File: src/rtl/vga_frame_scanner.sv
// rtl/vga_frame_scanner.sv - VGA scan-out engine with pixel divider, framebuffer fetch and frame-aligned start/stop
module vga_frame_scanner #(
    parameter int H_ACTIVE = 640,
    parameter int H_FP     = 16,
    parameter int H_SYNC   = 96,
    parameter int H_BP     = 48,
    parameter int V_ACTIVE = 480,
    parameter int V_FP     = 10,
    parameter int V_SYNC   = 2,
    parameter int V_BP     = 33,
    parameter int CLK_DIV  = 2,
    parameter int PIX_FMT  = 0,
    parameter int ADDR_W   = 19
) (
    input  logic              clk_i,
    input  logic              rst_ni,
    input  logic              start_i,
    output logic              fb_rd_o,
    output logic [ADDR_W-1:0] fb_addr_o,
    input  logic [7:0]        fb_data_i,
    output logic              vgaclk_o,
    output logic              hsync_o,
    output logic              vsync_o,
    output logic              sync_b_o,
    output logic              blank_b_o,
    output logic [7:0]        r_o,
    output logic [7:0]        g_o,
    output logic [7:0]        b_o,
    output logic              frame_done_o,
    output logic              busy_o
);

    localparam int H_TOTAL = H_ACTIVE + H_FP + H_SYNC + H_BP;
    localparam int V_TOTAL = V_ACTIVE + V_FP + V_SYNC + V_BP;
    localparam int DW = $clog2(CLK_DIV);
    localparam int HW = $clog2(H_TOTAL);
    localparam int VW = $clog2(V_TOTAL);

    localparam logic [DW-1:0] DCNT_MAX = DW'(CLK_DIV - 1);
    localparam logic [HW-1:0] H_LAST   = HW'(H_TOTAL - 1);
    localparam logic [VW-1:0] V_LAST   = VW'(V_TOTAL - 1);

    localparam logic [1:0] S_IDLE  = 2'd0;
    localparam logic [1:0] S_RUN   = 2'd1;
    localparam logic [1:0] S_DRAIN = 2'd2;

    logic [1:0]        state_q, state_d;
    logic [DW-1:0]     dcnt_q, dcnt_d;
    logic [HW-1:0]     hcnt_q, hcnt_d;
    logic [VW-1:0]     vcnt_q, vcnt_d;
    logic [ADDR_W-1:0] addr_q, addr_d;

    logic tick, active, hs_n, vs_n, frame_end;
    logic [7:0] pix_r, pix_g, pix_b;

    // Stage 1 holds the timing of the tick whose pixel is in flight from memory
    logic tick_p_q, act_p_q, hs_p_q, vs_p_q, last_p_q;

    logic       vgaclk_q, hsync_q, vsync_q, blank_b_q, frame_done_q;
    logic [7:0] r_q, g_q, b_q;

    always_comb begin
        tick      = (state_q != S_IDLE) && (dcnt_q == DCNT_MAX);
        active    = (int'(hcnt_q) < H_ACTIVE) && (int'(vcnt_q) < V_ACTIVE);
        hs_n      = !((int'(hcnt_q) >= H_ACTIVE + H_FP) && (int'(hcnt_q) < H_ACTIVE + H_FP + H_SYNC));
        vs_n      = !((int'(vcnt_q) >= V_ACTIVE + V_FP) && (int'(vcnt_q) < V_ACTIVE + V_FP + V_SYNC));
        frame_end = tick && (hcnt_q == H_LAST) && (vcnt_q == V_LAST);
    end

    always_comb begin
        if (PIX_FMT == 1) begin
            pix_r = {fb_data_i[7:5], fb_data_i[7:5], fb_data_i[7:6]};
            pix_g = {fb_data_i[4:2], fb_data_i[4:2], fb_data_i[4:3]};
            pix_b = {4{fb_data_i[1:0]}};
        end else begin
            pix_r = fb_data_i;
            pix_g = fb_data_i;
            pix_b = fb_data_i;
        end
    end

    always_comb begin
        state_d = state_q;
        dcnt_d  = dcnt_q;
        hcnt_d  = hcnt_q;
        vcnt_d  = vcnt_q;
        addr_d  = addr_q;

        case (state_q)
            S_IDLE:  if (start_i) state_d = S_RUN;
            // A stop request landing on the frame-end tick ends scanning right there
            S_RUN:   if (!start_i) state_d = frame_end ? S_IDLE : S_DRAIN;
            S_DRAIN: begin
                if (start_i)        state_d = S_RUN;
                else if (frame_end) state_d = S_IDLE;
            end
            default: state_d = S_IDLE;
        endcase

        if (state_q == S_IDLE) begin
            dcnt_d = '0;
            hcnt_d = '0;
            vcnt_d = '0;
            addr_d = '0;
        end else begin
            dcnt_d = tick ? '0 : dcnt_q + DW'(1);
            if (tick) begin
                if (hcnt_q == H_LAST) begin
                    hcnt_d = '0;
                    vcnt_d = (vcnt_q == V_LAST) ? '0 : vcnt_q + VW'(1);
                end else begin
                    hcnt_d = hcnt_q + HW'(1);
                end
            end
            if (frame_end)           addr_d = '0;
            else if (tick && active) addr_d = addr_q + ADDR_W'(1);
        end
    end

    always_ff @(posedge clk_i or negedge rst_ni) begin
        if (!rst_ni) begin
            state_q      <= S_IDLE;
            dcnt_q       <= '0;
            hcnt_q       <= '0;
            vcnt_q       <= '0;
            addr_q       <= '0;
            tick_p_q     <= 1'b0;
            act_p_q      <= 1'b0;
            hs_p_q       <= 1'b1;
            vs_p_q       <= 1'b1;
            last_p_q     <= 1'b0;
            vgaclk_q     <= 1'b0;
            hsync_q      <= 1'b1;
            vsync_q      <= 1'b1;
            blank_b_q    <= 1'b0;
            r_q          <= '0;
            g_q          <= '0;
            b_q          <= '0;
            frame_done_q <= 1'b0;
        end else begin
            state_q  <= state_d;
            dcnt_q   <= dcnt_d;
            hcnt_q   <= hcnt_d;
            vcnt_q   <= vcnt_d;
            addr_q   <= addr_d;
            tick_p_q <= tick;
            vgaclk_q <= int'(dcnt_q) >= CLK_DIV / 2;
            if (tick) begin
                act_p_q  <= active;
                hs_p_q   <= hs_n;
                vs_p_q   <= vs_n;
                last_p_q <= frame_end;
            end
            // Video outputs change only when a fetched pixel lands, keeping colour and sync aligned
            if (tick_p_q) begin
                blank_b_q    <= act_p_q;
                hsync_q      <= hs_p_q;
                vsync_q      <= vs_p_q;
                r_q          <= act_p_q ? pix_r : 8'h00;
                g_q          <= act_p_q ? pix_g : 8'h00;
                b_q          <= act_p_q ? pix_b : 8'h00;
                frame_done_q <= last_p_q;
            end else begin
                frame_done_q <= 1'b0;
                if (state_q == S_IDLE) begin
                    hsync_q   <= 1'b1;
                    vsync_q   <= 1'b1;
                    blank_b_q <= 1'b0;
                    r_q       <= '0;
                    g_q       <= '0;
                    b_q       <= '0;
                end
            end
        end
    end

    assign fb_rd_o      = tick && active;
    assign fb_addr_o    = addr_q;
    assign vgaclk_o     = vgaclk_q;
    assign hsync_o      = hsync_q;
    assign vsync_o      = vsync_q;
    assign sync_b_o     = 1'b0;
    assign blank_b_o    = blank_b_q;
    assign r_o          = r_q;
    assign g_o          = g_q;
    assign b_o          = b_q;
    assign frame_done_o = frame_done_q;
    assign busy_o       = state_q != S_IDLE;

endmodule
File: config.mk
export PLATFORM = asap7
export DESIGN_NAME = vga_frame_scanner
export DESIGN_NICKNAME = d
export VERILOG_FILES = /design/src/rtl/vga_frame_scanner.sv
export SDC_FILE = /design/constraint.sdc
export NUM_CORES = 1
export LEC_CHECK = 0
export CORE_MARGIN = 1
export CORE_UTILIZATION = 55
export CORNER = BC
export DETAILED_ROUTE_END_ITERATION = 10
export DONT_BUFFER_PORTS = 1
export GPL_TIMING_DRIVEN = 0
export PLACE_DENSITY = 0.76
export SLEW_MARGIN = 20
export SYNTH_ARGS = -nofsm -noshare
export SYNTH_HDL_FRONTEND = slang
export SYNTH_SLANG_ARGS = --single-unit
File: constraint.sdc
# times in ps, capacitances in fF
create_clock -name clk_i -period 220 [get_ports clk_i]
set_input_delay 44 -clock clk_i [delete_from_list [all_inputs] [get_ports clk_i]]
set_output_delay 44 -clock clk_i [all_outputs]
set_load 5 [all_outputs]
File: asap7_excerpts/config.mk
# Some lines of asap7/config.mk
# A value set with ?= is a default, which the design's own settings replace.
export DONT_USE_CELLS          = *x1p*_ASAP7* *xp*_ASAP7*
export DONT_USE_CELLS          += SDF* ICG*
export MIN_ROUTING_LAYER       ?= M2
export MIN_CLK_ROUTING_LAYER   ?= M4
export MAX_ROUTING_LAYER       ?= M7
File: asap7_excerpts/tech.lef
# Some lines of asap7/lef/asap7_tech_1x_201209.lef
LAYER M1
  TYPE ROUTING ;
  DIRECTION VERTICAL ;
  PITCH 0.036 ;
  WIDTH 0.018 ;
END M1
LAYER M2
  TYPE ROUTING ;
  DIRECTION HORIZONTAL ;
  WIDTH 0.018 ;
  PITCH 0.045 0.036 ;
END M2
LAYER M3
  TYPE ROUTING ;
  DIRECTION VERTICAL ;
  PITCH 0.036 ;
  WIDTH 0.018 ;
END M3
LAYER M4
  TYPE ROUTING ;
  DIRECTION HORIZONTAL ;
  PITCH 0.048 ;
  WIDTH 0.024 ;
END M4
LAYER M5
  TYPE ROUTING ;
  DIRECTION VERTICAL ;
  PITCH 0.048 ;
  WIDTH 0.024 ;
END M5
LAYER M6
  TYPE ROUTING ;
  DIRECTION HORIZONTAL ;
  PITCH 0.064 ;
  WIDTH 0.032 ;
END M6
LAYER M7
  TYPE ROUTING ;
  DIRECTION VERTICAL ;
  PITCH 0.064 ;
  WIDTH 0.032 ;
  TYPE ROUTING ;
  DIRECTION VERTICAL ;
END M7
# Some lines of asap7/lef/asap7sc7p5t_28_R_1x_220121a.lef
SITE asap7sc7p5t
  CLASS CORE ;
  SIZE 0.054 BY 0.270 ;
END asap7sc7p5t
File: asap7_excerpts/setRC.tcl
# Some lines of asap7/setRC.tcl
# kohm/um and fF/um, for estimates until the routed wires are extracted.
set_layer_rc -layer M2 -resistance 4.62311E-02 -capacitance 1.84542E-01
set_layer_rc -layer M3 -resistance 3.63251E-02 -capacitance 1.53955E-01
set_layer_rc -layer M4 -resistance 2.03083E-02 -capacitance 1.89434E-01
set_layer_rc -layer M5 -resistance 1.93005E-02 -capacitance 1.71593E-01
set_layer_rc -layer M6 -resistance 1.18619E-02 -capacitance 1.76146E-01
set_layer_rc -layer M7 -resistance 1.25311E-02 -capacitance 1.47030E-01
set_wire_rc -signal -resistance 3.23151E-02 -capacitance 1.73323E-01
set_wire_rc -clock -resistance 5.13971E-02 -capacitance 1.44549E-01
File: asap7_excerpts/cells.lib
/* Parts of the Liberty data used for synthesis and timing (excerpt, values as in the source). It
   holds, for a selection of cell families, the type with the most total area after synthesis (run
   1). Some cells of the worst setup path after synthesis (run 1) are included. Some of that path's
   arcs have their delay table, in full. Further tables are examples, with their first few index
   points only. All files have the units and conditions of the first. Everything else is left out.
   */
/* asap7/lib/NLDM/asap7sc7p5t_INVBUF_RVT_FF_nldm_220122.lib.gz */
library (asap7sc7p5t_INVBUF_RVT_FF_nldm_211120) {
  delay_model : table_lookup;
  capacitive_load_unit (1,ff);
  leakage_power_unit : "1pW";
  time_unit : "1ps";
  voltage_unit : "1V";
  input_threshold_pct_fall : 50;
  input_threshold_pct_rise : 50;
  nom_temperature : 0;
  nom_voltage : 0.77;
  output_threshold_pct_fall : 50;
  output_threshold_pct_rise : 50;
  slew_lower_threshold_pct_fall : 10;
  slew_lower_threshold_pct_rise : 10;
  slew_upper_threshold_pct_fall : 90;
  slew_upper_threshold_pct_rise : 90;
  operating_conditions (PVT_0P77V_0C) {
    process : 1;
    temperature : 0;
    voltage : 0.77;
  }
  lu_table_template (delay_template_7x7_x1) {
    variable_1 : input_net_transition;
    variable_2 : total_output_net_capacitance;
  }
  cell (BUFx3_ASAP7_75t_R) {
    area : 0.08748;
    pin (Y) {
      direction : output;
      function : "A";
      max_capacitance : 92.16;
      timing () {
        related_pin : "A";
        timing_sense : positive_unate;
        timing_type : combinational;
        cell_fall (delay_template_7x7_x1) {
          index_1 ("5, 10, 20, 40, 80, 160, 320");
          index_2 ("1.44, 2.88, 5.76, 11.52, 23.04, 46.08, 92.16");
          values ( \
            "12.1753, 13.7857, 16.5021, 21.2998, 30.376, 48.2728, 83.9723", \
            "13.7892, 15.4008, 18.1104, 22.91, 31.9999, 49.9048, 85.5989", \
            "16.8735, 18.4813, 21.196, 26.0084, 35.091, 52.977, 88.6855", \
            "21.4569, 23.1935, 26.0286, 30.9357, 40.0614, 57.9568, 93.6266", \
            "27.9178, 29.7985, 32.795, 37.8172, 47.0131, 64.9496, 100.498", \
            "36.7644, 38.8452, 42.1467, 47.4446, 56.6964, 74.5096, 110.114", \
            "49.6091, 51.953, 55.6697, 61.3955, 71.0156, 88.8578, 124.479" \
          );
        }
      }
    }
    pin (A) {
      direction : input;
      capacitance : 0.693513;
    }
  }
  cell (INVx1_ASAP7_75t_R) {
    area : 0.04374;
    leakage_power () {
      value : 32.6162;
    }
    pin (Y) {
      direction : output;
      function : "!A";
      max_capacitance : 46.08;
    }
    pin (A) {
      direction : input;
      capacitance : 0.683716;
    }
  }
}
/* asap7/lib/NLDM/asap7sc7p5t_SIMPLE_RVT_FF_nldm_211120.lib.gz */
library (asap7sc7p5t_SIMPLE_RVT_FF_nldm_250407) {
  lu_table_template (delay_template_7x7) {
    variable_1 : input_net_transition;
    variable_2 : total_output_net_capacitance;
  }
  cell (OR5x1_ASAP7_75t_R) {
    area : 0.11664;
    pin (Y) {
      direction : output;
      function : "(A) + (B) + (C) + (D) + (E)";
      max_capacitance : 46.08;
      timing () {
        related_pin : "E";
        timing_sense : positive_unate;
        timing_type : combinational;
        cell_fall (delay_template_7x7) {
          index_1 ("5, 10, 20, 40, 80, 160, 320");
          index_2 ("0.72, 1.44, 2.88, 5.76, 11.52, 23.04, 46.08");
          values ( \
            "31.5083, 34.6834, 39.835, 48.3359, 63.0679, 90.3514, 143.77", \
            "32.3439, 35.5111, 40.6736, 49.1681, 63.9006, 91.1815, 144.6", \
            "33.7983, 36.968, 42.1233, 50.6051, 65.3382, 92.6386, 146.06", \
            "36.176, 39.3605, 44.5211, 53.0345, 67.7755, 95.0875, 148.482", \
            "39.1863, 42.4702, 47.7857, 56.4203, 71.3412, 98.781, 152.188", \
            "43.464, 46.8916, 52.3713, 61.2829, 76.4368, 104.05, 157.606", \
            "50.9656, 54.6716, 60.5459, 69.905, 85.5438, 113.487, 167.243" \
          );
        }
      }
    }
    pin (A) {
      direction : input;
      capacitance : 0.56734;
    }
    pin (B) {
      direction : input;
      capacitance : 0.522478;
    }
    pin (C) {
      direction : input;
      capacitance : 0.520474;
    }
    pin (D) {
      direction : input;
      capacitance : 0.52088;
    }
    pin (E) {
      direction : input;
      capacitance : 0.561649;
    }
  }
  cell (XNOR2x2_ASAP7_75t_R) {
    area : 0.16038;
    cell_leakage_power : 154.365;
    leakage_power () {
      value : 154.365;
    }
    pin (Y) {
      direction : output;
      function : "(A * B) + (!A * !B)";
      max_capacitance : 92.16;
    }
    pin (A) {
      direction : input;
      capacitance : 1.08224;
    }
    pin (B) {
      direction : input;
      capacitance : 1.01434;
    }
  }
}
/* asap7/lib/NLDM/asap7sc7p5t_SEQ_RVT_FF_nldm_220123.lib */
library (asap7sc7p5t_SEQ_RVT_FF_nldm_220123) {
  lu_table_template (delay_template_7x7) {
    variable_1 : input_net_transition;
    variable_2 : total_output_net_capacitance;
  }
  power_lut_template (passive_power_template_7x1) {
    variable_1 : input_transition_time;
  }
  cell (DFFASRHQNx1_ASAP7_75t_R) {
    area : 0.37908;
    leakage_power () {
      value : 190.671;
    }
    pin (QN) {
      direction : output;
      function : "IQN";
      max_capacitance : 46.08;
      timing () {
        related_pin : "CLK";
        timing_sense : non_unate;
        timing_type : rising_edge;
        cell_fall (delay_template_7x7) {
          index_1 ("5, 10, 20, 40, 80, 160, 320");
          index_2 ("0.72, 1.44, 2.88, 5.76, 11.52, 23.04, 46.08");
          values ( \
            "36.5224, 40.4407, 46.7566, 56.3899, 71.9257, 99.6584, 153.253", \
            "38.0546, 41.9779, 48.2945, 57.9249, 73.4601, 101.169, 154.744", \
            "40.8568, 44.7739, 51.0991, 60.73, 76.2625, 103.966, 157.508", \
            "45.0069, 48.9207, 55.2367, 64.8754, 80.4174, 108.155, 161.747", \
            "50.5199, 54.4289, 60.7485, 70.3828, 85.9414, 113.695, 167.257", \
            "57.7569, 61.6462, 67.9493, 77.5765, 93.1119, 120.851, 174.49", \
            "66.8251, 70.6945, 76.9778, 86.5942, 102.135, 129.85, 183.41" \
          );
        }
      }
    }
    pin (CLK) {
      direction : input;
      capacitance : 0.503152;
      internal_power () {
        when : "(!D * !RESETN * !SETN * !QN)";
        rise_power (passive_power_template_7x1) {
          index_1 ("5, 10");
          values ( \
            "0.3345, 0.32966" \
          );
        }
      }
    }
    pin (D) {
      direction : input;
      capacitance : 0.623429;
    }
    pin (RESETN) {
      direction : input;
      capacitance : 0.802909;
    }
    pin (SETN) {
      direction : input;
      capacitance : 1.16446;
    }
    ff (IQN,IQNN) {
      clear : "!SETN";
      clocked_on : "CLK";
      next_state : "!D";
      preset : "!RESETN";
    }
  }
}
## Word level (Yosys, flattened, before mapping)

Index checks and enable logic that the tools add are counted.

- Add/sub/neg operators: 4
- Multiply operators: 0
- Divide/modulo/power cells: 0
- $lt $le $gt $ge: 7
- Equality and inequality tests: 7
- Shifts and indexed selects: 0
- Muxes and demuxes: 27
- Bitwise operators: 0
- Reductions and logical operators: 17

Operator list:

| operator | number |
|---|---|
| 10-bit 2-to-1 mux | 7 |
| 19-bit 2-to-1 mux | 3 |
| 8-bit 2-to-1 mux | 3 |
| 10-bit by 1-bit adder with 10-bit output (second input constant) | 2 |
| 10-bit == test (second input constant) | 2 |
| 10-bit < comparator (second input constant) | 2 |
| 10-bit by 9-bit < comparator with 1-bit output (second input constant) | 2 |
| 19-bit by 1-bit adder with 19-bit output (second input constant) | 1 |
| 10-bit greater-or-equal comparator (second input constant) | 1 |
| 10-bit by 9-bit greater-or-equal comparator with 1-bit output (second input constant) | 1 |
| 2-bit 2-to-1 mux | 5 |
| 1-bit 2-to-1 mux | 8 |
| 2-bit nonzero test | 4 |
| 1-bit logical AND | 7 |
| 2-bit one-hot mux with 3 select lines | 1 |
| 2-bit inequality test (second input constant) | 2 |
| 3-bit inequality test (second input constant) | 1 |
| 3-bit AND reduction | 1 |
| 3-bit nonzero test | 1 |
| 2-bit by 1-bit == test with 1-bit output (second input constant) | 1 |
| 2-bit == test (second input constant) | 1 |
| 1-bit zero test | 2 |
| 2-bit zero test | 1 |
| 2-bit AND reduction | 1 |
| 2 further kinds | 2 |

- Bits in registers: 60
- Bits in latches: 0
- Bits in writable memories: 0
- ROM bits: 0
- Output and inout bits: 51
- Word-level logic and storage cells: 78
- Memories: 0

## Longest topological paths before layout

Gate-level depths: netlist (run 1).

- Depth after elaboration: 7
- Gate-level depth with buffers: 8
- Mapped depth without buffers: 6

## Least setup slack after synthesis (run 1)

OpenSTA, ideal clock, no wires.

- Path type: register to register
- From: register hcnt_q[4]
- To: register vcnt_q[6]
- Data arrival time: 203.2 ps
- Data required time: 205.3 ps
- Slack: 2.2 ps
- Stages on the path, launching flop included: 7
- Buffers on the path: 1
- Period minus slack after synthesis: 217.8 ps
- Cells stage by stage: DFFASRHQNx1 -> OR5x1 -> OR2x2 -> BUFx3 -> OR5x1 -> XOR2x2 -> AND2x2

- Word-level cells in the longest chain between the ends: 3

RTL lines:

| item | RTL line | RTL |
|---|---|---|
| from (decl) | 49 | `logic [HW-1:0] hcnt_q, hcnt_d;` |
| from (signal assigned) | 143 | `hcnt_q <= hcnt_d;` |
| 10-bit == test | 108 | `if (hcnt_q == H_LAST) begin` |
| 2-bit nonzero test (no line) | n/a |  |
| 2-bit AND reduction (no line) | n/a |  |
| to (signal assigned) | 144 | `vcnt_q <= vcnt_d;` |
| to (decl) | 50 | `logic [VW-1:0] vcnt_q, vcnt_d;` |

No other way between the ends.
A chain may end at the register's enable or synchronous reset.

## Worst setup path in the final report (run 1)

- From: register dcnt_q
- To: register addr_q[17] (netlist: fb_addr_o[17])

- Word-level cells in the longest chain between the ends: 5

RTL lines:

| item | RTL line | RTL |
|---|---|---|
| from (decl) | 48 | `logic [DW-1:0] dcnt_q, dcnt_d;` |
| from (signal assigned) | 142 | `dcnt_q <= dcnt_d;` |
| 1-bit logical AND * | 63 | `tick = (state_q != S_IDLE) && (dcnt_q == DCNT_MAX);` |
| 1-bit logical AND (2 in a row) | 67 | `frame_end = tick && (hcnt_q == H_LAST) && (vcnt_q == V_LAST);` |
| 19-bit 2-to-1 mux | 115 | `if (frame_end) addr_d = '0;` |
| 19-bit 2-to-1 mux | 100 | `if (state_q == S_IDLE) begin` |
| to (signal assigned) | 145 | `addr_q <= addr_d;` |
| to (decl) | 51 | `logic [ADDR_W-1:0] addr_q, addr_d;` |

Every way passes the cells marked *; elsewhere a longest branch is shown, timed or not.

## The excerpt's cells in the synthesized netlist (run 1)

Instances and area:

| cell | number | area (um2) |
|---|---|---|
| DFFASRHQNx1 | 60 | 22.745 |
| INVx1 | 50 | 2.187 |
| XNOR2x2 | 11 | 1.764 |
| OR5x1 | 9 | 1.050 |
| BUFx3 | 1 | 0.087 |
| other types (30) | 179 | 18.648 |
| all cells | 310 | 46.481 |

## Cell delays on the worst setup path before layout (run 1)

OpenSTA, ideal clock, no wires.

- Path type: register to register
- Clock arrival at the launching flip-flop: 0.0 ps

Arc by arc:

| cell | pins | edges | slew at the input (ps) | output load (fF) | arc delay (ps) |
|---|---|---|---|---|---|
| DFFASRHQNx1 | CLK->QN | rise->fall | 0.0 | 2.94 | 45.4 |
| OR5x1 | E->Y | fall->fall | 27.1 | 4.30 | 47.2 |
| OR2x2 | B->Y | fall->fall | 29.5 | 0.69 | 21.6 |
| BUFx3 | A->Y | fall->fall | 6.8 | 6.30 | 17.5 |
| OR5x1 | C->Y | fall->fall | 13.6 | 1.08 | 32.9 |
| XOR2x2 | B->Y | fall->rise | 13.6 | 0.58 | 24.9 |
| AND2x2 | B->Y | rise->rise | 6.8 | 0.62 | 13.7 |

- Data arrival time: 203.2 ps
- Data required time: 205.3 ps
- Slack: 2.2 ps

==> flow_metrics.tcl, run 1 <==
set metrics [dict create \
    switchingPower_mw 0.3209 \
    wl_m2_um 314 \
    wl_per_cell_um 1.736 \
    arrival_ps 276 \
    synth_top_area_cell "DFFASRHQNx1" \
    synth.most_common_cell "DFFASRHQNx1" \
    fin_crit_sh 1.063 \
    critPathCaptureType "flop" \
    rsz0062_at_grt "yes" \
    critPathKind "flop to flop" \
    htreeDepth 3 \
    fin_skew_ps 3.576 \
    synthArstFlopShare 1.000 \
    power_density_mw_per_mm2 15570 \
    fin_area_sq_um 56.59 \
    grt_start_max_net_pins 61 \
    vias 3194 \
    ys_ff_latch 60 \
    p_comb_frac 0.285 \
    placedCellCount 435 \
    cts_buffer_depth 2 \
    syn_to_final_growth_pct 21.74 \
    grt_pass1_wl_um 1337 \
    relSlewSlack 0.3655 \
    p_leak_nw 28.89 \
    die_w_um 11.19 \
    finalWirelength_um 849 \
    overflow 0 \
    internal-power_mw 0.5600 \
    max-cap-violations 0 \
    clkPwrFrac 0.372 \
    fin_ws_ps -13.87 \
    cp_max_fo 6 \
    grt.total_usage 0.08295 \
    numCtsBuffers 9 \
    dieArea_sq_um 125.3 \
    postSynthAreaPerCell_sq_um 0.1499 \
    antenna_left 0 \
    min_delay_path_depth 2 \
    fp.coreArea_sq_um 81.31 \
    instances_no_fill 489 \
    synth_top_area_share 0.4893 \
    cp_data_required_time_ps 262 \
    cts_root_buf "BUFx2" \
    fillers 399 \
    slew_viol_final 0 \
    gp_congestion 0.5445 \
    m3_wirelength_um 401 \
    drc 0 \
    multi_input_area_sq_um 19.54 \
    drt-initial-drc-count 87 \
    fmax_ghz 4.276 \
    crit_chain "BUFx6f > AO21x2 > BUFx3 > BUFx6f > OR4x1 > OR4x2 > AND2x4 > BUFx12f > AND2x4" \
    io_pins 62 \
    peakVddDrop_mv 4.827 \
    switching_share 0.3642 \
    firstDrtPassIters 4 \
    yosys_warnings 1 \
    yosysSeqAreaShare 0.4893 \
    utilization 0.6959 \
    period_needed_ps 233.9 \
    dpl.hpwl_um 568 \
    synth_common_cells "60 x DFFASRHQNx1, 50 x INVx1, 21 x BUFx2, 18 x AND3x1" \
    violations "negative setup slack" \
    synth_area_sq_um 46.48 \
    ys_types 35 \
    synth.area.top_cells "DFFASRHQNx1 49%, INVx1 4.7%, XNOR2x2 3.8%" \
    via_per_inst 6.532 \
    cts_sinks 60 \
    pwr-share-seq 0.342 \
    setup_tns_ps -208.3 \
    synth_cells 310 \
    cp-start-kind "flop" \
    place_area_sq_um 50.99 \
    nets 429 \
    std_cell_rows 33 \
    worstHoldPathType "input port to flop" \
    grt_pass1_vias 2811 \
    synth_flop_cell "DFFASRHQNx1" \
    io_buffers 0 \
    finalSetupViolCount 24 \
    finalPower_mw 0.8809 \
    n_antenna_cell 0 \
    worstMarginPinSlew_ps 203.0 \
    start_util 0.5716 \
    reg2reg_depth 9 \
    cp_slowest_cell "DFFASRHQNx1" \
    clk_latency_ps 44 \
    die_y_um 11.19 \
    outcome "complete, but fails checks" \
    hold_viol_final 0 \
    m4_length_um 108 \
    final_layout_size_suffix_gt1_frac 0.3452 \
    cts_tree "done" \
    max_stage_delay_ps 45 \
    regArea_sq_um 22.74 \
    clk_pin_slew_worst_paths_ps 23 \
]
power by group through the flow:
| stage | Clock, mW | Sequential (mW) | Combinational [mW] |
|---|---|---|---|
| final | 0.328 | 0.302 | 0.251 |
| after global routing | 0.341 | 0.303 | 0.262 |
| after CTS | 0.329 | 0.302 | 0.231 |
| after detailed placement | 0 | 0.313 | 0.196 |
| after global placement | 0 | 0.313 | 0.196 |
| after floorplan | 0 | 0.312 | 0.182 |
per-layer routing:
| layer | track usage | part of all wire | vias to the layer above |
|---|---|---|---|
| M1 | - | - | 1170 |
| M2 | 0.1918 | 0.37 | 1770 |
| M3 | 0.1606 | 0.47 | 222 |
| M4 | 0.03182 | 0.13 | 32 |
| M5 | 0.02394 | 0.029 | 0 |
| M6 | 0 | 0 | 0 |
| M7 | 0 | 0 | - |
through the flow:
| stage | setup slack (ps) | hold WS (ps) |
|---|---|---|
| 4_1_cts | -11.31 | 6.370 |
| 3_5_place_dp | -8.726 | 28.45 |
| 2_1_floorplan | 2.168 | 18.21 |
| 6_report | -13.87 | 7.030 |
| 3_3_place_gp | -8.527 | 28.19 |
| 5_1_grt | -18.38 | 4.071 |
path summary, 6_finish.rpt:
path	slack [ps]	to	startpoint
setup reg to reg	-14	fb_addr_o[17]	dcnt_q
min in group asynchronous	34	fb_addr_o[4]	rst_ni
hold / removal	7	state_q[0]	start_i
max in group asynchronous	103	vsync_o	rst_ni
hold reg to reg	37	hsync_o	hs_p_q
setup / recovery	-14	fb_addr_o[17]	dcnt_q
sequential cells by signal, indices dropped and copies added (netlist names):
signal and count:
dcnt_q 1, fb_addr_o 19, vgaclk_o 1, hsync_o 1, act_p_q 1, hs_p_q 1
vcnt_q 10, tick_p_q 1, vs_p_q 1, state_q 2, hcnt_q 10, last_p_q 1
blank_b_o 1, vsync_o 1, b_o 8, frame_done_o 1
cell type report:
| cell class | count | area share |
|---|---|---|
| plain buffers | 24 | 0.03839 |
| clock buffers | 14 | 0.02834 |
| clock inverters | 2 | 0.002577 |
| inverters | 51 | 0.04020 |
| multi-input cells | 173 | 0.3453 |
| flip-flops and latches | 60 | 0.4020 |
| well taps | 66 | 0.03401 |
| tie cells | 61 | 0.04715 |
| repair buffers | 38 | 0.06210 |
worst max-delay path: cells and delay by family (launching register included):
kind,cells,cell delay [ps]
simple gates,4,98
buf+inv,4,60
flops,1,45
compound gates,1,23
logic make-up after synthesis:
group	after synthesis	synth area share
flip-flops	60	0.4893
AND/OR/NAND/NOR	107	0.2403
other	2	0.001882
AO/OA/AOI/OAI	46	0.1063
XOR/XNOR	19	0.06650
buffers and inverters	76	0.09567
layout by cell type (no fill, tap or decap), drive strengths merged, types with 5 or more instances in the layout:
master,n
NOR2,8
BUF,76
OR2,6
AND2,21
OR3,12
AND4,5
TIEHI,60
OA21,12
XNOR2,14
AND3,18
OAI21,11
OR5,9
AO21,9
INV,53
AO32,8
OR4,10
XOR2,5
DFFASRHQN,60
NAND2,11
repair_timing:
item                                   in CTS  in global routing
pin swaps                                   3                 12
setup endpoints to repair                  15                 24
endpoints found under the hold margin      69                  0
gates cloned                                1                  2
setup buffers                              16                 10
resized for setup                           5                 12
hold buffers                               10                  0
(Power assumes the default switching activity.)
==> run 2: changes to the inputs <==
ABC_AREA = 1   (was not set)
==> flow_metrics.tcl, run 2 <==
set metrics [dict create \
    final_layout_size_suffix_gt1_frac 0.2746 \
    synth_top_area_cell "DFFASRHQNx1" \
    cp_max_fo 5 \
    antenna_left 0 \
    synth_fa_ha_area_frac 0 \
    drt-initial-drc-count 66 \
    multi_input_area_sq_um 25.09 \
    m4_usage 0.03460 \
    firstDrtPassIters 3 \
    grtUsagem2 0.1871 \
    critPathBufInv 2 \
    r2r-start "hcnt_q[8]" \
    hold_slack_ps 5.560 \
    worstHoldPathType "input port to flop" \
    start_util 0.5603 \
    syn_to_final_growth_pct 15.94 \
    fmax_ghz 4.494 \
    clkPwrFrac 0.269 \
    synth-compound-area-share 0.1394 \
    max_stage_delay_ps 55 \
    die_w_um 11.84 \
    grt_pass1_wl_um 1512 \
    hold_viol_final 0 \
    ys_ff_latch 60 \
    rsz0062_at_grt "yes" \
    nets 483 \
    die_y_um 11.84 \
    max-cap-violations 0 \
    power_density_mw_per_mm2 17580 \
    io_pins 62 \
    p_leak_nw 30.65 \
    internal-power_mw 0.6189 \
    finalPower_mw 1.085 \
    largest_reg_flops 19 \
    via_per_inst 6.250 \
    gp_congestion 0.5616 \
    worstMarginPinSlew_ps 217.4 \
    synth_flop_cell "DFFASRHQNx1" \
    slew_viol_final 0 \
    ys_types 40 \
    switching_share 0.4296 \
    vias 3431 \
    switchingPower_mw 0.4661 \
    regArea_sq_um 22.74 \
    postSynthAreaPerCell_sq_um 0.1420 \
    synth_cells 375 \
    grt.busiest_layer "M2" \
    cp-start-kind "flop" \
    dieArea_sq_um 140.1 \
    wl_per_cell_um 1.665 \
    cp_slowest_cell "DFFASRHQNx1" \
    synth_top_area_share 0.4273 \
    cp_data_required_time_ps 176 \
    grt.total_usage 0.08372 \
    period_needed_ps 222.5 \
    drc 0 \
    pwr-share-seq 0.364 \
    synth_common_cells "61 x INVx1, 60 x DFFASRHQNx1, 42 x NAND2x1, 33 x NOR2x1, 21 x BUFx2" \
    io_buffers 0 \
    fp.coreArea_sq_um 95.00 \
    synth.area.top_cells "DFFASRHQNx1 43%, NAND2x1 6.9%, NOR2x1 5.4%" \
    placedCellCount 506 \
    dpl.hpwl_um 668.7 \
    grt_start_max_net_pins 61 \
    cp_top_family "flip-flops" \
    fillers 508 \
    critPathKind "flop to output pin" \
    finalSetupViolCount 1 \
    synth_area_sq_um 53.23 \
    cp-startpoint "hcnt_q[8]" \
    final_cell_mix "60 x INVx1, 60 x DFFASRHQNx1, 60 x TIEHIx1, 42 x NAND2x1, 41 x BUFx2" \
    clk_pin_slew_worst_paths_ps 21 \
    fin_skew_ps 4.580 \
    fin_ws_ps -2.507 \
    violations "negative setup slack" \
    instances_no_fill 549 \
    overflow 0 \
    n_antenna_cell 0 \
    cts_sinks 60 \
    cts_buffer_depth 2 \
    std_cell_rows 36 \
    p_comb_frac 0.366 \
    hp-start "start_i" \
    synth_comb_area_leader "simple AND/OR/NAND/NOR gates" \
    cts_root_buf "BUFx2" \
    clk_latency_ps 47 \
    m3_usage 0.1676 \
    htreeDepth 3 \
    relSlewSlack 0.3207 \
    synth.most_common_cell "INVx1" \
    cts_tree "done" \
    yosysSeqAreaShare 0.4273 \
    dp_slack_ps 12.28 \
    grt_pass1_vias 3238 \
    crit_chain "BUFx3 > AND3x4 > NOR3x2 > BUFx12f" \
    synthArstFlopShare 1.000 \
    critPathCaptureType "output pin" \
    numCtsBuffers 9 \
    outcome "complete, but fails checks" \
    finalWirelength_um 914 \
    utilization 0.6496 \
    arrival_ps 179 \
    yosys_warnings 1 \
    fin_crit_sh 1.011 \
    synth_xor_area_frac 0.01506 \
    synth-simple-area-share 0.3169 \
    peakVddDrop_mv 6.323 \
]
## run 2: power by group through the flow
stage,Sequential [mW],Combinational [mW],Clock [mW]
2_1_floorplan,0.400,0.352,0
3_3_place_gp,0.404,0.374,0
3_5_place_dp,0.405,0.379,0
4_1_cts,0.396,0.395,0.293
5_1_grt,0.399,0.414,0.308
6_report,0.395,0.397,0.292
## run 2: logic make-up after synthesis
family                    count (synthesis)
other                                     2
xor gates and xnor gates                  5
buffers and inverters                    90
DFF                                      60
AOI/OAI and AO/OA                        65
and+or+nand+nor                         153
## run 2: final timing paths
check / to / slack, ps / depth (start not counted)
max: fb_rd_o / -3 / 4
min reg2reg: frame_done_o / 37 / 1
max in group asynchronous: hsync_o / 102 / 1
min: state_q[1] / 6 / 2
max reg2reg: fb_addr_o[8] / 0.7 / 9
min in group asynchronous: fb_addr_o[3] / 30 / 1
## run 2: routing by layer
metal | wire length (um) | vias to the layer above | part of all wire
M6 | 0 | 0 | 0
M3 | 442 | 184 | 0.48
M4 | 114 | 27 | 0.12
M7 | 0 | - | 0
M1 | - | 1312 | -
M5 | 22 | 0 | 0.024
M2 | 335 | 1908 | 0.37
## run 2: worst reg2reg max path: cells and delay by family, from the launching register on
kind / cells / stage delay [ps]
buffers and inverters: 4 / 67
AND/OR/NAND/NOR: 4 / 64
flip-flops: 1 / 55
XOR/XNOR: 1 / 24
## run 2: layout make-up
type | count | share of cell area
Clock buffer | 13 | 0.02126
Tie cell | 61 | 0.04323
Buffer | 25 | 0.03803
Clock inverter | 3 | 0.003544
Tap cell | 72 | 0.03402
Sequential cell | 60 | 0.3685
Inverter | 65 | 0.04819
Multi-Input combinational cell | 223 | 0.4066
Timing Repair Buffer | 27 | 0.03662
## run 2: timing repair
item | 4_1_cts | 5_1_grt
endpoints found under the hold margin | 64 | 5
endpoints found under the setup margin | 1 | 1
setup buffers | 15 | 1
hold buffers | 5 | 5
pin swaps | 3 | 1
cloned | 1 | 0
gates resized for setup | 1 | 1
## run 2: stage by stage
step / setup TNS [ps] / cell area (sq um)
floorplan: 0 / 55.81
global placement: 0 / 57.91
detailed placement: 0 / 57.91
CTS: -1.153 / 61.24
global route: -9.741 / 61.72
finish: -2.507 / 61.72
==> run 3: changes to the inputs <==
CELL_PAD_IN_SITES_DETAIL_PLACEMENT = 1   (was not set)
CELL_PAD_IN_SITES_GLOBAL_PLACEMENT = 2   (was not set)
CORE_UTILIZATION = 38   (was 55)
PLACE_DENSITY = not set   (was 0.76)
PLACE_DENSITY_LB_ADDON = 0.1   (was not set)
==> flow_metrics.tcl, run 3 (synthesis gave the netlist of run 2 again) <==
set metrics [dict create \
    outcome "complete, but fails checks" \
    violations "negative setup slack" \
    cp_slowest_cell "DFFASRHQNx1" \
    fp.coreArea_sq_um 136.7 \
    start_util 0.3895 \
    clk_latency_ps 47 \
    period_needed_ps 223.6 \
    drt-initial-drc-count 57 \
    syn_to_final_growth_pct 17.53 \
    cp-start-kind "flop" \
    wl_per_cell_um 1.887 \
    finalWirelength_um 1068 \
    p_leak_nw 31.18 \
    htreeDepth 3 \
    dieArea_sq_um 191.4 \
    fmax_ghz 4.473 \
    drc 0 \
    relSlewSlack 0.3220 \
    rsz0062_at_grt "yes" \
    final_layout_size_suffix_gt1_frac 0.2813 \
    firstDrtPassIters 4 \
    vias 3526 \
    grt_start_max_net_pins 61 \
    critPathKind "flop to output pin" \
    cts_root_buf "BUFx4" \
    antenna_left 0 \
    peakVddDrop_mv 5.412 \
    reg2reg_depth 9 \
    numCtsBuffers 9 \
    fin_skew_ps 2.883 \
    cp_max_fo 5 \
    arrival_ps 180 \
    std_cell_rows 43 \
    finalSetupViolCount 1 \
    overflow 0 \
    n_antenna_cell 0 \
    hold_viol_final 0 \
    rr_endpoint "fb_addr_o[8]" \
    min_to "state_q[1]" \
    via_per_inst 6.230 \
    cts_buffer_depth 2 \
    r2r_slack_ps 0.3 \
    grt_pass1_wl_um 1691 \
    power_density_mw_per_mm2 17910 \
    io_pins 62 \
    worstMarginPinSlew_ps 217.0 \
    r2r-start "hcnt_q[9]" \
    dpl.hpwl_um 746.1 \
    final_cell_mix "60 x INVx1, 60 x DFFASRHQNx1, 60 x TIEHIx1, 42 x NAND2x1" \
    hp-start "start_i" \
    die_y_um 13.84 \
    fin_crit_sh 1.016 \
    largest_reg_flops 19 \
    max-cap-violations 0 \
    io_buffers 0 \
    fin_ws_ps -3.572 \
    critPathBufInv 2 \
    finalPower_mw 1.120 \
    utilization 0.4578 \
    grt_pass1_vias 3257 \
    cp_top_family "flip-flops" \
    clk_pin_slew_worst_paths_ps 17 \
    slew_viol_final 0 \
    grt.total_usage 0.06998 \
    crit_chain "INVx2 > AND3x4 > NOR3x2 > BUFx12f" \
    die_w_um 13.84 \
    cts_tree "done" \
    nets 486 \
    cts_sinks 60 \
    min_delay_path_depth 2 \
    cp_data_required_time_ps 176 \
    gp_congestion 0.5462 \
    max_stage_delay_ps 56 \
    critPathCaptureType "output pin" \
    worstHoldPathType "input port to flop" \
]
-- run 3: cell count changes in the layout (fill, tap and decap cells not counted), sizes merged --
cell,change
INV,+2
BUF,+1
-- run 3: what timing repair did --
item | CTS | global route
setup buffers | 12 | 7
gates cloned | 1 | 0
setup endpoints to repair | 1 | 3
hold endpoints to repair | 69 | 0
pin swaps | 2 | 3
resized for setup | 1 | 2
hold buffers | 10 | 0
-- run 3: layer usage --
metal  share of wire  up-vias  routed length, um  track usage
M4             0.055       39                 59      0.01793
M6                 0        0                  0            0
M3              0.48      151                509       0.1314
M1                 -     1318                  -            -
M7                 0        -                  0            0
M2              0.43     2018                460       0.1675
M5             0.036        0                 38      0.02732
-- run 3: worst register-to-register path, stage by stage, from the launching register on --
cell and delay [ps]:
DFFASRHQNx1 56, INVx2 16, AND3x4 25, NOR3x2 15, BUFx3 17, BUFx3 13
BUFx4f 17, NAND2x1 17, XOR2x2 24, NOR2x1 7
-- run 3: power breakdown --
| part | internal [mW] | leakage, nW | switching [mW] | total (mW) |
|---|---|---|---|---|
| Sequential | 0.348 | 6.35 | 0.0484 | 0.397 |
| Clock | 0.147 | 1.27 | 0.171 | 0.319 |
| Combinational | 0.138 | 23.6 | 0.267 | 0.405 |
-- run 3: metrics by stage --
stage	instances	worst slack (ps)	TNS, ps	instance area (sq um)	hold slack, ps
after floorplan	434	26.45	0	55.81	18.21
after global placement	520	10.64	0	58.32	28.31
after detailed placement	520	10.12	0	58.32	28.11
after CTS	559	-5.051	-5.051	61.86	3.282
after global routing	566	-9.833	-20.73	62.56	2.055
final	566	-3.572	-3.572	62.56	5.511
-- run 3: final cells by class --
type | count | area [sq um]
Buffer | 25 | 2.347
Timing Repair Buffer | 30 | 2.522
Inverter | 65 | 2.974
Sequential cell | 60 | 22.74
Tap cell | 86 | 2.508
Fill cell | 911 | 74.11
Clock inverter | 5 | 0.4228
Tie cell | 61 | 2.668
Multi-Input combinational cell | 223 | 25.15
Clock buffer | 11 | 1.225
-- run 3: how the worst max path moves through the flow --
| stage | from | to | cells past startpoint |
|---|---|---|---|
| 2_1_floorplan | hcnt_q[0] | fb_addr_o[11] | 8 |
| 3_3_place_gp | vcnt_q[6] | fb_addr_o[9] | 7 |
| 3_5_place_dp | vcnt_q[6] | fb_addr_o[9] | 7 |
| 4_1_cts | hcnt_q[9] | fb_rd_o | 5 |
| 5_1_grt | hcnt_q[9] | fb_rd_o | 4 |
| 6_report | hcnt_q[9] | fb_rd_o | 4 |
